===== src/rtl/gfx_text_pkg.sv =====
// Shared constants and types for the text command sequencer: opcodes,
// default sweep geometry, sequencer states and a small opcode helper.
package gfx_text_pkg;

   localparam logic [7:0] OP_FLUSH = 8'd253;
   localparam logic [7:0] OP_CLEAR = 8'd254;

   localparam int COLS_DEF = 43;
   localparam int ROWS_DEF = 24;

   localparam int TIMEOUT_CYCLES = 2048;

   typedef enum logic [1:0] {
      ST_IDLE       = 2'd0,
      ST_CLEAR      = 2'd1,
      ST_WAIT_FLUSH = 2'd2
   } seq_state_e;

   function automatic logic [7:0] opcodeOf(input logic [23:0] word);
      return word[23:16];
   endfunction

endpackage


===== src/rtl/text_cmd_sequencer_if.sv =====
// Bus bundle between the CPU command port, the sequencer and the text buffer stage.
interface text_cmd_sequencer_if;

   logic [23:0] cpu_cmd;
   logic        cpu_valid;
   logic        cpu_ready;
   logic [23:0] cmd;
   logic        start;
   logic [5:0]  clearx;
   logic [4:0]  cleary;
   logic        flush_irq;
   logic        busy;
   logic        done_irq;

   modport slave (
      input  cpu_cmd, cpu_valid, flush_irq,
      output cpu_ready, cmd, start, clearx, cleary, busy, done_irq
   );

   modport master (
      output cpu_cmd, cpu_valid, flush_irq,
      input  cpu_ready, cmd, start, clearx, cleary, busy, done_irq
   );

endinterface


===== src/rtl/text_cmd_fifo.sv =====
// Show-ahead command FIFO: head always presents the oldest word while not empty.
module text_cmd_fifo #(
   parameter int DEPTH = 8,
   parameter int WIDTH = 24
) (
   input  logic             clk,
   input  logic             rst,
   input  logic             push,
   input  logic [WIDTH-1:0] din,
   input  logic             pop,
   output logic [WIDTH-1:0] head,
   output logic             full,
   output logic             empty
);

   localparam int AW = $clog2(DEPTH);

   logic [WIDTH-1:0] mem [DEPTH];
   logic [AW-1:0]    wrPtr_q;
   logic [AW-1:0]    rdPtr_q;
   logic [AW:0]      count_q;

   assign head  = mem[rdPtr_q];
   assign full  = (count_q == (AW+1)'(DEPTH));
   assign empty = (count_q == '0);

   // Storage carries no reset; only the pointers and occupancy define validity.
   always_ff @(posedge clk) begin
      if (push) begin
         mem[wrPtr_q] <= din;
      end
   end

   always_ff @(posedge clk or posedge rst) begin
      if (rst) begin
         wrPtr_q <= '0;
         rdPtr_q <= '0;
         count_q <= '0;
      end else begin
         if (push) begin
            wrPtr_q <= wrPtr_q + 1'b1;
         end
         if (pop) begin
            rdPtr_q <= rdPtr_q + 1'b1;
         end
         if (push && !pop) begin
            count_q <= count_q + 1'b1;
         end else if (pop && !push) begin
            count_q <= count_q - 1'b1;
         end
      end
   end

endmodule


===== src/rtl/text_cmd_sequencer.sv =====
// Queues CPU text commands, forwards them, expands clear into a screen sweep and
// stalls on flush. Define TEXT_SEQ_TIMEOUT_EN to bound the flush wait at 2048 cycles.
module text_cmd_sequencer
   import gfx_text_pkg::*;
#(
   parameter int DEPTH = 8,
   parameter int COLS  = COLS_DEF,
   parameter int ROWS  = ROWS_DEF
) (
   input  logic                 clk,
   input  logic                 rst,
   text_cmd_sequencer_if.slave  bus
);

   localparam logic [5:0] X_LAST = 6'(COLS - 1);
   localparam logic [4:0] Y_LAST = 5'(ROWS - 1);

   logic        fifoPush, fifoPop, fifoFull, fifoEmpty, consume;
   logic [23:0] fifoHead;
   logic [7:0]  stageOp;

   seq_state_e  state_q, state_d;
   logic        stageValid_q, stageValid_d;
   logic [23:0] stageWord_q, stageWord_d;
   logic [23:0] cmd_q, cmd_d;
   logic        start_q, start_d;
   logic [5:0]  clearX_q, clearX_d, xCnt_q, xCnt_d;
   logic [4:0]  clearY_q, clearY_d, yCnt_q, yCnt_d;
   logic        done_q, done_d;

   assign fifoPush = bus.cpu_valid && !fifoFull;

   text_cmd_fifo #(.DEPTH(DEPTH), .WIDTH(24)) u_fifo (
      .clk   (clk),
      .rst   (rst),
      .push  (fifoPush),
      .din   (bus.cpu_cmd),
      .pop   (fifoPop),
      .head  (fifoHead),
      .full  (fifoFull),
      .empty (fifoEmpty)
   );

   assign stageOp = opcodeOf(stageWord_q);

`ifdef TEXT_SEQ_TIMEOUT_EN
   localparam logic [10:0] TIMEOUT_LAST = 11'(TIMEOUT_CYCLES - 1);
   logic [10:0] waitCnt_q;
   logic        flushDone;

   assign flushDone = bus.flush_irq || (waitCnt_q == TIMEOUT_LAST);

   always_ff @(posedge clk or posedge rst) begin
      if (rst) begin
         waitCnt_q <= '0;
      end else if (state_q != ST_WAIT_FLUSH) begin
         waitCnt_q <= '0;
      end else begin
         waitCnt_q <= waitCnt_q + 11'd1;
      end
   end
`else
   logic flushDone;

   assign flushDone = bus.flush_irq;
`endif

   // The stage register sits between the FIFO head and the decoder, so a word needs
   // one edge to leave the FIFO and one more to be issued; it refills behind plain
   // words only, keeping clear/flush from pulling the next word early.
   always_comb begin
      state_d      = state_q;
      stageValid_d = stageValid_q;
      stageWord_d  = stageWord_q;
      cmd_d        = cmd_q;
      start_d      = 1'b0;
      clearX_d     = '0;
      clearY_d     = '0;
      done_d       = 1'b0;
      xCnt_d       = xCnt_q;
      yCnt_d       = yCnt_q;
      consume      = 1'b0;
      fifoPop      = 1'b0;

      case (state_q)
         ST_IDLE: begin
            if (stageValid_q) begin
               consume = 1'b1;
               if (stageOp == OP_CLEAR) begin
                  state_d = ST_CLEAR;
               end else begin
                  cmd_d   = stageWord_q;
                  start_d = 1'b1;
                  if (stageOp == OP_FLUSH) begin
                     state_d = ST_WAIT_FLUSH;
                  end
               end
            end
         end
         ST_CLEAR: begin
            cmd_d    = {OP_CLEAR, 16'd0};
            start_d  = 1'b1;
            clearX_d = xCnt_q;
            clearY_d = yCnt_q;
            if (xCnt_q == X_LAST) begin
               xCnt_d = '0;
               if (yCnt_q == Y_LAST) begin
                  yCnt_d  = '0;
                  done_d  = 1'b1;
                  state_d = ST_IDLE;
               end else begin
                  yCnt_d = yCnt_q + 5'd1;
               end
            end else begin
               xCnt_d = xCnt_q + 6'd1;
            end
         end
         ST_WAIT_FLUSH: begin
            if (flushDone) begin
               done_d  = 1'b1;
               state_d = ST_IDLE;
            end
         end
         default: begin
            state_d = ST_IDLE;
         end
      endcase

      fifoPop = !fifoEmpty && (state_q == ST_IDLE) &&
                (!stageValid_q || (stageOp != OP_CLEAR && stageOp != OP_FLUSH));

      if (fifoPop) begin
         stageValid_d = 1'b1;
         stageWord_d  = fifoHead;
      end else if (consume) begin
         stageValid_d = 1'b0;
      end
   end

   always_ff @(posedge clk or posedge rst) begin
      if (rst) begin
         state_q      <= ST_IDLE;
         stageValid_q <= 1'b0;
         stageWord_q  <= '0;
         cmd_q        <= '0;
         start_q      <= 1'b0;
         clearX_q     <= '0;
         clearY_q     <= '0;
         xCnt_q       <= '0;
         yCnt_q       <= '0;
         done_q       <= 1'b0;
      end else begin
         state_q      <= state_d;
         stageValid_q <= stageValid_d;
         stageWord_q  <= stageWord_d;
         cmd_q        <= cmd_d;
         start_q      <= start_d;
         clearX_q     <= clearX_d;
         clearY_q     <= clearY_d;
         xCnt_q       <= xCnt_d;
         yCnt_q       <= yCnt_d;
         done_q       <= done_d;
      end
   end

   assign bus.cpu_ready = !fifoFull;
   assign bus.cmd       = cmd_q;
   assign bus.start     = start_q;
   assign bus.clearx    = clearX_q;
   assign bus.cleary    = clearY_q;
   assign bus.done_irq  = done_q;
   assign bus.busy      = (state_q != ST_IDLE) || !fifoEmpty || stageValid_q;

endmodule


===== src/flat_wrapper.sv =====
// flat-port wrapper written by rule: the top's interface ports become plain ports
module text_cmd_sequencer_flat import gfx_text_pkg::*;
#(
   parameter int DEPTH = 8,
   parameter int COLS  = COLS_DEF,
   parameter int ROWS  = ROWS_DEF
)
  (clk, rst, bus_cpu_cmd, bus_cpu_valid, bus_flush_irq, bus_cpu_ready, bus_cmd, bus_start, bus_clearx, bus_cleary, bus_busy, bus_done_irq);
  text_cmd_sequencer_if bus_i ();
  input  logic clk;
  input  logic rst;
  input wire logic [$bits(bus_i.cpu_cmd)-1:0] bus_cpu_cmd;
  input wire logic [$bits(bus_i.cpu_valid)-1:0] bus_cpu_valid;
  input wire logic [$bits(bus_i.flush_irq)-1:0] bus_flush_irq;
  output wire logic [$bits(bus_i.cpu_ready)-1:0] bus_cpu_ready;
  output wire logic [$bits(bus_i.cmd)-1:0] bus_cmd;
  output wire logic [$bits(bus_i.start)-1:0] bus_start;
  output wire logic [$bits(bus_i.clearx)-1:0] bus_clearx;
  output wire logic [$bits(bus_i.cleary)-1:0] bus_cleary;
  output wire logic [$bits(bus_i.busy)-1:0] bus_busy;
  output wire logic [$bits(bus_i.done_irq)-1:0] bus_done_irq;
  assign bus_i.cpu_cmd = bus_cpu_cmd;
  assign bus_i.cpu_valid = bus_cpu_valid;
  assign bus_i.flush_irq = bus_flush_irq;
  assign bus_cpu_ready = bus_i.cpu_ready;
  assign bus_cmd = bus_i.cmd;
  assign bus_start = bus_i.start;
  assign bus_clearx = bus_i.clearx;
  assign bus_cleary = bus_i.cleary;
  assign bus_busy = bus_i.busy;
  assign bus_done_irq = bus_i.done_irq;
  text_cmd_sequencer #(.DEPTH(DEPTH), .COLS(COLS), .ROWS(ROWS)) u_core (.clk(clk), .rst(rst), .bus(bus_i));
endmodule

===== config.mk =====
export PLATFORM = asap7
export DESIGN_NAME = text_cmd_sequencer_flat
export DESIGN_NICKNAME = d
export VERILOG_FILES = /design/src/rtl/gfx_text_pkg.sv /design/src/rtl/text_cmd_sequencer_if.sv /design/src/rtl/text_cmd_fifo.sv /design/src/rtl/text_cmd_sequencer.sv /design/src/flat_wrapper.sv
export SDC_FILE = /design/constraint.sdc
export NUM_CORES = 1
export LEC_CHECK = 0
export ABC_AREA = 1
export BUFFER_PORTS_ARGS = -buffer_cell BUFx4_ASAP7_75t_R
export CAP_MARGIN = 20
export CORE_MARGIN = 1.5
export CORE_UTILIZATION = 60
export CORNER = TC
export CTS_CLUSTER_DIAMETER = 25
export DETAILED_ROUTE_END_ITERATION = 10
export HOLD_SLACK_MARGIN = 12.0
export PLACE_DENSITY_LB_ADDON = 0.25
export RECOVER_POWER = 50
export SETUP_SLACK_MARGIN = 40.0
export SYNTH_ARGS = -nofsm -noshare
export SYNTH_HDL_FRONTEND = slang
export SYNTH_SLANG_ARGS = --single-unit

===== constraint.sdc =====
# times in ps, capacitances in fF
create_clock -name clk -period 490 [get_ports clk]
set_clock_uncertainty 20 [all_clocks]
set_input_delay 49 -clock clk [delete_from_list [all_inputs] [get_ports clk]]
set_output_delay 49 -clock clk [all_outputs]
set_load 0.5 [all_outputs]

# --- After elaboration in Yosys (flattened, before gate mapping) ---
# Memories as Yosys holds them, arrays and structs flattened. A register that Yosys moved wholly into a read port is not among the register bits.
# Index checks and enable logic that the tools add are counted.
word_totals:
  register_bits: 61
  ramBits: 192
  in_bits: 28
  output_inout_bits: 39
  word_cells: 86
  n_memories: 1
mem_list:
  columns: ["name", "depth", "word_bits", "read_ports", "rd_ports_with_merged_regs", "write_ports", "line", "source"]
  rows:
  - ["u_core.u_fifo.mem", 8, 24, 1, 1, 1, "text_cmd_fifo.sv:18", "logic [WIDTH-1:0] mem [DEPTH];"]
op_classes:
  add_sub_neg: 6
  eq_ne: 15
  n_mux: 29
  reduce_logical: 23
op_table:
  columns: ["operator", "count"]
  rows:
  - ["$mux W24", 2]
  - ["$pmux W24 S2", 1]
  - ["$eq A8 B8 Y1 const B", 2]
  - ["$ne A8 B8 Y1 const B", 2]
  - ["$mux W2", 6]
  - ["$mux W6", 2]
  - ["$mux W1", 11]
  - ["$mux W5", 2]
  - ["$mux W4", 2]
  - ["$reduce_bool A2 Y1", 4]
  - ["$add A3 B1 Y3 const B", 2]
  - ["$add A6 B1 Y6 const B", 1]
  - ["$eq A6 B6 Y1 const B", 1]
  - ["$logic_and A1 B1 Y1", 6]
  - ["$ne A2 B1 Y1 const B", 3]
  - ["$pmux W2 S3", 1]
  - ["$add A5 B1 Y5 const B", 1]
  - ["$eq A5 B5 Y1 const B", 1]
  - ["$logic_not A1 Y1", 5]
  - ["$reduce_and A5 Y1", 1]
  - ["$add A4 B1 Y4 const B", 1]
  - ["$eq A4 B4 Y1 const B", 1]
  - ["$logic_not A4 Y1", 1]
  - ["$ne A2 B2 Y1 const B", 2]
  - ["other kinds (9)", 12]

# --- Depth between registers and ports, before layout ---
# Gate-level depths: netlist (run 1).
depth:
  word_depth: 7
  ltp_mapped: 11
  mapped_depth_nobuf: 11

# --- By module ---
# A second synthesis (run 1) with hierarchy kept.
unflattened:
  hier_cells: 1605
  area_unflattened_um2: 209.675
modules_own_cells:
  columns: ["mod", "instances", "cells_each", "area_per_inst_um2", "seq_area_each_um2"]
  rows:
  - ["text_cmd_fifo", 1, 1254, 155.467, 59.778]
  - ["text_cmd_sequencer", 1, 351, 54.208, 28.431]

# --- Least setup slack after synthesis (run 1) ---
# Ideal clock, no wire load.
synth_timing:
  path_type: "register -> register"
  from: "reg u_core.u_fifo.count_q[0]"
  to: "reg u_core.u_fifo.count_q[2]"
  setup_ps: 18.9
  t_arrival_ps: 325.4
  required_time_ps: 451.1
  path_slack_ps: 125.7
  stages_incl_launch_ff: 12
  n_path_buf: 0
  period_less_slack_ps: 364.3
  path_cell_list: "DFFASRHQNx1 > NAND2x2 > INVx1 > AOI21x1 > OAI21x1 > NAND2x1 > INVx1 > FAx1 > INVx1 > OAI21x1 > NAND2x1 > XOR2x2"
synth_between:
  elab_chain_len: 7
  word_cells_on_any_way: 16
  cone_classes: "2 x add/sub; 1 x eq/ne; 2 x mux; 11 x reduce/logical"
synth_lines:
  columns: ["item", "line", "source"]
  rows:
  - ["from (decl)", "text_cmd_fifo.sv:21", "logic [AW:0] count_q;"]
  - ["from (signal assigned)", "text_cmd_fifo.sv:47", "count_q <= count_q + 1'b1;"]
  - ["from (signal assigned)", "text_cmd_fifo.sv:49", "count_q <= count_q - 1'b1;"]
  - ["parallel branches: the longest is 7 deep, another holds $sub A4 B1 Y4", null, null]
# Several ways; the timed one is not identified. The select of a mux whose other input is x is not followed.
# A chain may end at the register's enable or synchronous reset.

# --- Final worst setup path (run 1) ---
layout_timing:
  from: "reg u_core.u_fifo.count_q[0]"
  to: "reg u_core.stageWord_q[1], read port of u_core.u_fifo.mem"
layout_between:
  elab_chain_len: 4
layout_lines:
  columns: ["item", "line", "source"]
  rows:
  - ["$logic_not A4 Y1", "text_cmd_fifo.sv:25", "assign empty = (count_q == '0);"]
  - ["$logic_not A1 Y1", "text_cmd_sequencer.sv:129", "fifoPop = !fifoEmpty && (state_q == ST_IDLE) &&"]
  - ["$logic_and A1 B1 Y1 (2 in a row)", "text_cmd_sequencer.sv:129", null]
  - ["to (decl)", "text_cmd_sequencer.sv:24", "logic [23:0] stageWord_q, stageWord_d;"]
# No other way between the ends.

==> summary.txt, run 1 <==
Pwr
  – Pleak: 159 nW
  – Power, Total: 3.65 mW
  – Pwr dens: 17600 mW/mm2
  – Max VDD drop: 0.00517 V

Drt
  – WL per Instance: 1.98 um
  – M4 wire length: 298 um
  – Routed M3 length: 1.56 mm
  – 1st-pass router iterations: 4
  – Initial drt markers: 291
  – Drc violations: 0
  – Vias per inst: 7.10
  – M2 Routed Length: 1.41 mm
  – Final WL: 3.33 mm
  – Post-DRT Antenna Nets: 0
  – DR vias: 11920

Status
  – Failing checks: slew limit
  – Outcome: complete, but fails checks

Timing
  – Least-Margin Pin Slew: 335 ps
  – Slew margin rel.: -0.0471
  – Final period util: 0.929
  – Final setup violation count: 0
  – Number of slew-limit violations in the final report: 49
  – Setup TNS: 0 ps
  – Hold slack: 16.0 ps
  – Hold Fails Final Rpt: 0
  – Fmax: 2200 MHz
  – RSZ-0062 raised after global routing: false
  – Tmin final: 455 ps

CTS
  – Worst-Skew Late Latency: 93 ps
  – CTS root buf: BUFx4
  – Clock Pin Slew Worst Setup and Hold Paths: 16 ps
  – CTS tree: built
  – CTS max path bufs: 3
  – H-tree lvl count: 2
  – CTS Sinks: 277
  – Total CTS buffers: 34

Final layout
  – Area Growth Syn to Fin: 12.6%
  – Diodes inserted: 0
  – Final Cell Area: 208 um2
  – Fin util: 0.689
  – Layout cell share with drive strength beyond 1: 0.278
  – # fillers: 1553
  – Nets: 1556

Synth
  – Ys flop type: DFFHQNx1
  – Synth area leaders: DFFHQNx1 (30%), DFFASRHQNx1 (17%), AO21x1 (12%), NAND2x1 (9.7%), OA21x2 (7.9%)
  – Asr flop ratio synth: 0.307
  – Count of different cell masters after synthesis: 32
  – Synth warn: 1
  – Synth Register Bits: 277
  – Synth cell count leaders: AO21x1 (248), NAND2x1 (206), DFFHQNx1 (192)
  – Synth top area share: 0.303
  – Post-synth top area cell: DFFHQNx1
  – Cells after Synth: 1314
  – Cell area after synthesis: 185 um2
  – Avg Cell Area, Syn: 0.141 um2
  – Sequential fraction of the synthesis area: 0.477
  – Most numerous cell in the Yosys netlist: AO21x1

Setup path
  – Critical path class: reg2reg
  – Largest fanout on the critical path: 48
  – Crit end category: flop
  – Worst EP required: 533 ps
  – Worst path arrival time: 498 ps
  – Critical Path Start Type: flop

Global route
  – GRT Resource Usage Total: 0.0928
  – Grt ovf: 0
  – Pin count of the biggest net entering global routing: 99
  – First-pass GRT wire length: 5.35 mm
  – Vias in the first global route: 10702

Flow run
  – Reported max-cap violation count: 0

Place
  – Post-DP Area: 192 um2
  – Hpwl dp: 2.05 mm
  – IO buf count: 66
  – RePlAce Congestion: 0.540

Floorplan
  – Core ar.: 302 um2
  – Die Ht: 20.6 um
  – IO Pins: 67
  – Die width: 20.6 um
  – Initial Utilization: 0.612
  – Die area: 423 um2
  – Site Rows: 64

Min path
  – Worst hold path type: in2reg
## cells in the final DEF (no fill, tap or decap), types with 52 or more instances in the layout
cell,count
TIEHIx1,85
DFFASRHQNx1,85
NAND2x1,207
BUFx2,108
DFFHQNx1,192
AO21x1,248
OAI21x1,52
BUFx4,72
INVx1,69
OA21x2,144
NOR2x1,99
## metal layers
layer  part of all wire  vias to the layer above  GRT usage
M1                    -                     4696          -
M2                 0.42                     6577      0.239
M3                 0.47                      575      0.179
M4                0.090                       72     0.0205
M5                0.020                        0     0.0153
M6                    0                        0          0
M7                    0                        -          0
## final timing paths
path / start / end / slack, ps / cells past startpoint
hold / removal: bus_cpu_cmd[22] / u_core.u_fifo.mem[3][22] / 16 / 4
hold reg to reg: u_core.bus.cmd[13] / u_core.bus.cmd[13] / 36 / 1
min in group asynchronous: rst / u_core.bus.cmd[10] / 34 / 5
setup reg to reg: u_core.u_fifo.count_q[0] / u_core.stageWord_q[1] / 35 / 6
setup / recovery: u_core.u_fifo.count_q[0] / u_core.stageWord_q[1] / 35 / 6
max in group asynchronous: rst / u_core.u_fifo.wrPtr_q[0] / 324 / 5
## report_power, final
part,internal (mW),leakage [nW],total (mW),switching (mW)
Sequential,1.18,57.9,1.41,0.229
Clock,0.347,12.2,0.583,0.236
Combinational,0.870,88.5,1.66,0.792
Total,2.40,159,3.65,1.26
## registers in the layout (all words and copies together), names as in the netlist
name	count
u_core.u_fifo.wrPtr_q	3
u_core.bus.start	1
u_core.stageValid_q	1
u_core.stageWord_q	24
u_core.state_q	2
u_core.bus.done_irq	1
u_core.yCnt_q	5
u_core.bus.cleary	5
u_core.bus.cmd	24
u_core.bus.clearx	6
u_core.u_fifo.count_q	4
u_core.u_fifo.rdPtr_q	3
u_core.xCnt_q	6
u_core.u_fifo.mem	192
## timing repair
item / in CTS / in global routing
endpoints found under the hold margin: 223 / 38
hold buffers: 86 / 9
resized for setup: 0 / 0
setup buffers: 0 / 0
## logic make-up after synthesis
kind of cell / count (synthesis) / synth area share
AOI/OAI and AO/OA: 484 / 0.259
xor gates and xnor gates: 15 / 0.0130
adders and majority gates: 1 / 0.00110
buffers and inverters: 163 / 0.0683
DFF: 277 / 0.477
other: 1 / 0.000236
and+or+nand+nor: 373 / 0.182
## layout make-up
type | count | area (um2) | area share
flip-flops and latches | 277 | 88.2 | 0.424
multi-input cells | 873 | 84.0 | 0.403
repair buffers | 185 | 16.2 | 0.0779
clock buffers | 60 | 9.10 | 0.0437
well taps | 128 | 3.73 | 0.0179
tie cells | 85 | 3.72 | 0.0179
inverters | 71 | 3.13 | 0.0151
clock inverters | 1 | 0.117 | 0.000560
## critical path, stage by stage (launching register included)
cell         delay (ps)
DFFASRHQNx1          81
NAND2x1              45
OAI21x1              18
AOI21x1              29
BUFx2               150
OAI21x1              40
OAI22x1              19
## metrics by stage
step | std cells | setup WS, ps
after floorplan | 1398 | 126
after global placement | 1524 | 89.0
after detailed placement | 1524 | 82.0
after CTS | 1671 | 74.0
after global routing | 1680 | 28.7
final | 1680 | 34.9
Power figures use the tool's default switching activity.
==> run 2, diff against run 1 <==
Settings changed: CORE_UTILIZATION 60 to 39.
==> run 2 against run 1 <==
  * The run still ends with slew limit unresolved
  * Sequential power about the same
  * Largest power group unchanged
  * Via count fell by 2.1%
  * Highest routed layer unchanged
  * Fmax is 6.2% higher
  * Combinational power is 2% lower
  * Final cell count down 2.5%
  * Hold slack gained 1.4 ps
==> summary.txt, run 2 (synthesis results as in run 1) <==
Drt
  – Post-DRT Antenna Nets: 0 (unchanged)
  – DR vias: 11673 (-2.1%)
  – Final WL: 3.61 mm (+8.6%)
  – WL per Instance: 2.21 um (+11%)
  – Vias per inst: 7.13 (+0.44%)
  – Drc violations: 0 (unchanged)
  – Initial drt markers: 223 (-23%)
  – M4 wire length: 249 um (-16%)
  – 1st-pass router iterations: 4 (unchanged)
  – M2 Routed Length: 1.66 mm (+18%)
  – Routed M3 length: 1.65 mm (+5.6%)

Final layout
  – Most flop-heavy register: u_core.u_fifo.mem
  – Diodes inserted: 0 (unchanged)
  – Final Cell Area: 204 um2 (-2.1%)
  – Nets: 1496 (-3.9%)
  – Leading cell type in the layout, fill and taps excluded: AO21x1
  – Layout cell share with drive strength beyond 1: 0.239 (-0.0389)
  – Max FFs per register: 192 (unchanged)
  – Area Growth Syn to Fin: 10.2%
  – Most frequent cells in the layout: AO21x1 (248), NAND2x1 (210), DFFHQNx1 (192)

Place
  – Hpwl dp: 2.22 mm (+8.4%)
  – Pre-CTS setup slack: 104 ps (+21.9 ps)
  – IO buf count: 66 (unchanged)
  – RePlAce Congestion: 0.533 (-1.3%)
  – Post-DP Area: 193 um2 (+0.45%)

Timing
  – Tmin final: 428 ps (-26.7 ps)
  – Fmax: 2330 MHz (+6.2%)
  – Number of slew-limit violations in the final report: 51 (+4.1%)
  – Setup TNS: 0 ps (unchanged)
  – Hold slack: 17.4 ps (+1.39 ps)
  – Slew margin rel.: -0.335 (-0.287)
  – Final period util: 0.874 (-0.0544)
  – PnR worst setup slack: 61.5 ps (+26.7 ps)
  – RSZ-0062 raised after global routing: false
  – Hold Fails Final Rpt: 0 (unchanged)
  – Least-Margin Pin Slew: 427 ps (+92.0 ps)
  – Final setup violation count: 0 (unchanged)

Status
  – Outcome: complete, but fails checks
  – Failing checks: slew limit

Pwr
  – Sw Share: 0.354 (+0.00979)
  – Max VDD drop: 0.00699 V (+35%)
  – Combinational power share: 0.456 (about the same)
  – Pwr dens: 17400 mW/mm2 (-0.59%)
  – Internal Power: 2.30 mW (-4.2%)
  – NetSw: 1.26 mW (about the same)
  – Clock group share of total power: 0.146 (-0.014)
  – Power, Total: 3.56 mW (-2.7%)
  – Seq pwr share: 0.398 (+0.012)
  – Pleak: 153 nW (-3.2%)

CTS
  – CTS root buf: BUFx8
  – CTS max path bufs: 3 (unchanged)
  – H-tree lvl count: 1 (-1)
  – Total CTS buffers: 17 (-50%)
  – Worst-Skew Late Latency: 89 ps (-4 ps)
  – CTS tree: built
  – CTS Sinks: 277 (unchanged)
  – Clock Pin Slew Worst Setup and Hold Paths: 18 ps (+2 ps)
  – # Post-CTS Setup Buffers: 0 (unchanged)
  – Cells resized by post-CTS repair: 0 (unchanged)

Global route
  – First-pass GRT wire length: 5.64 mm (+5.3%)
  – Pin count of the biggest net entering global routing: 99 (unchanged)
  – GRT Resource Usage Total: 0.0693 (-0.0235)
  – Vias in the first global route: 10437 (-2.5%)
  – Grt ovf: 0 (unchanged)

Setup path
  – Worst path arrival time: 479 ps (-19 ps)
  – Largest fanout on the critical path: 21 (-56%)
  – Critical Path Start Type: flop
  – Critical path class: reg2reg
  – Worst EP required: 541 ps (+8 ps)
  – FF-to-FF path depth: 8 (+2)
  – Crit end category: flop

Floorplan
  – Site Rows: 80 (+25%)
  – Core ar.: 470 um2 (+55%)
  – Die Ht: 24.8 um (+21%)
  – Die area: 614 um2 (+45%)
  – Die width: 24.8 um (+21%)
  – Initial Utilization: 0.394 (-0.218)
  – IO Pins: 67 (unchanged)

Flow run
  – Reported max-cap violation count: 0 (unchanged)

Min path
  – Worst hold path depth: 4 (unchanged)
  – Worst hold path type: in2reg
==> run 2: cell count changes in the layout (fill, tap and decap cells not counted), sizes merged <==
cell and change:
BUF -79, CKINVDC +1, INV +4
==> run 2: layout make-up <==
class | instances | area (um2)
fill | 2326 | 266
sequential | 277 | 88.2
multi-input combinational | 873 | 83.8
timing repair buffer | 142 | 13.2
clock buffer | 24 | 6.34
tap | 160 | 4.67
tie | 85 | 3.72
inverter | 71 | 3.12
clock inverter | 6 | 0.758
==> run 2: final timing paths <==
kind	startpoint	endpoint	slack, ps
setup / recovery	u_core.u_fifo.count_q[0]	u_core.u_fifo.mem[7][4]	62
hold / removal	bus_cpu_cmd[15]	u_core.u_fifo.mem[0][15]	17
setup reg to reg	u_core.u_fifo.count_q[0]	u_core.u_fifo.mem[7][4]	62
hold reg to reg	u_core.bus.cmd[13]	u_core.bus.cmd[13]	36
max in group asynchronous	rst	u_core.bus.clearx[1]	226
min in group asynchronous	rst	u_core.stageWord_q[4]	51
==> run 2: power groups by stage <==
stage          sequential (mW)  combinational [mW]  clock (mW)
6_report                  1.41                1.62       0.520
3_3_place_gp              1.44                1.60           0
5_1_grt                   1.43                1.71       0.546
2_1_floorplan             1.39                1.48           0
3_5_place_dp              1.44                1.61           0
4_1_cts                   1.42                1.62       0.526
==> run 2: repair_timing <==
action                     CTS  global route
hold buffers                55             0
hold endpoints to repair   229             0
setup endpoints to repair    0             0
==> run 2: worst max-delay path, cell delays in order (launching register included) <==
cell         delay, ps
DFFASRHQNx1         80
NAND2x1             43
NOR2x2              25
AOI21x1             20
AND2x2              36
NAND2x1             73
BUFx3               61
NAND2x1             17
OA21x2              23
==> run 2: routing by layer <==
layer,share of wire,track usage
M5,0.017,0.0118
M2,0.46,0.182
M4,0.069,0.0118
M6,0,0
M7,0,0
M3,0.46,0.133
==> run 2: metrics by stage <==
stage	cells	util
floorplan	1398	-
global placement	1553	0.411
detailed placement	1553	0.411
CTS	1638	0.435
global route	1638	0.433
finish	1638	0.433
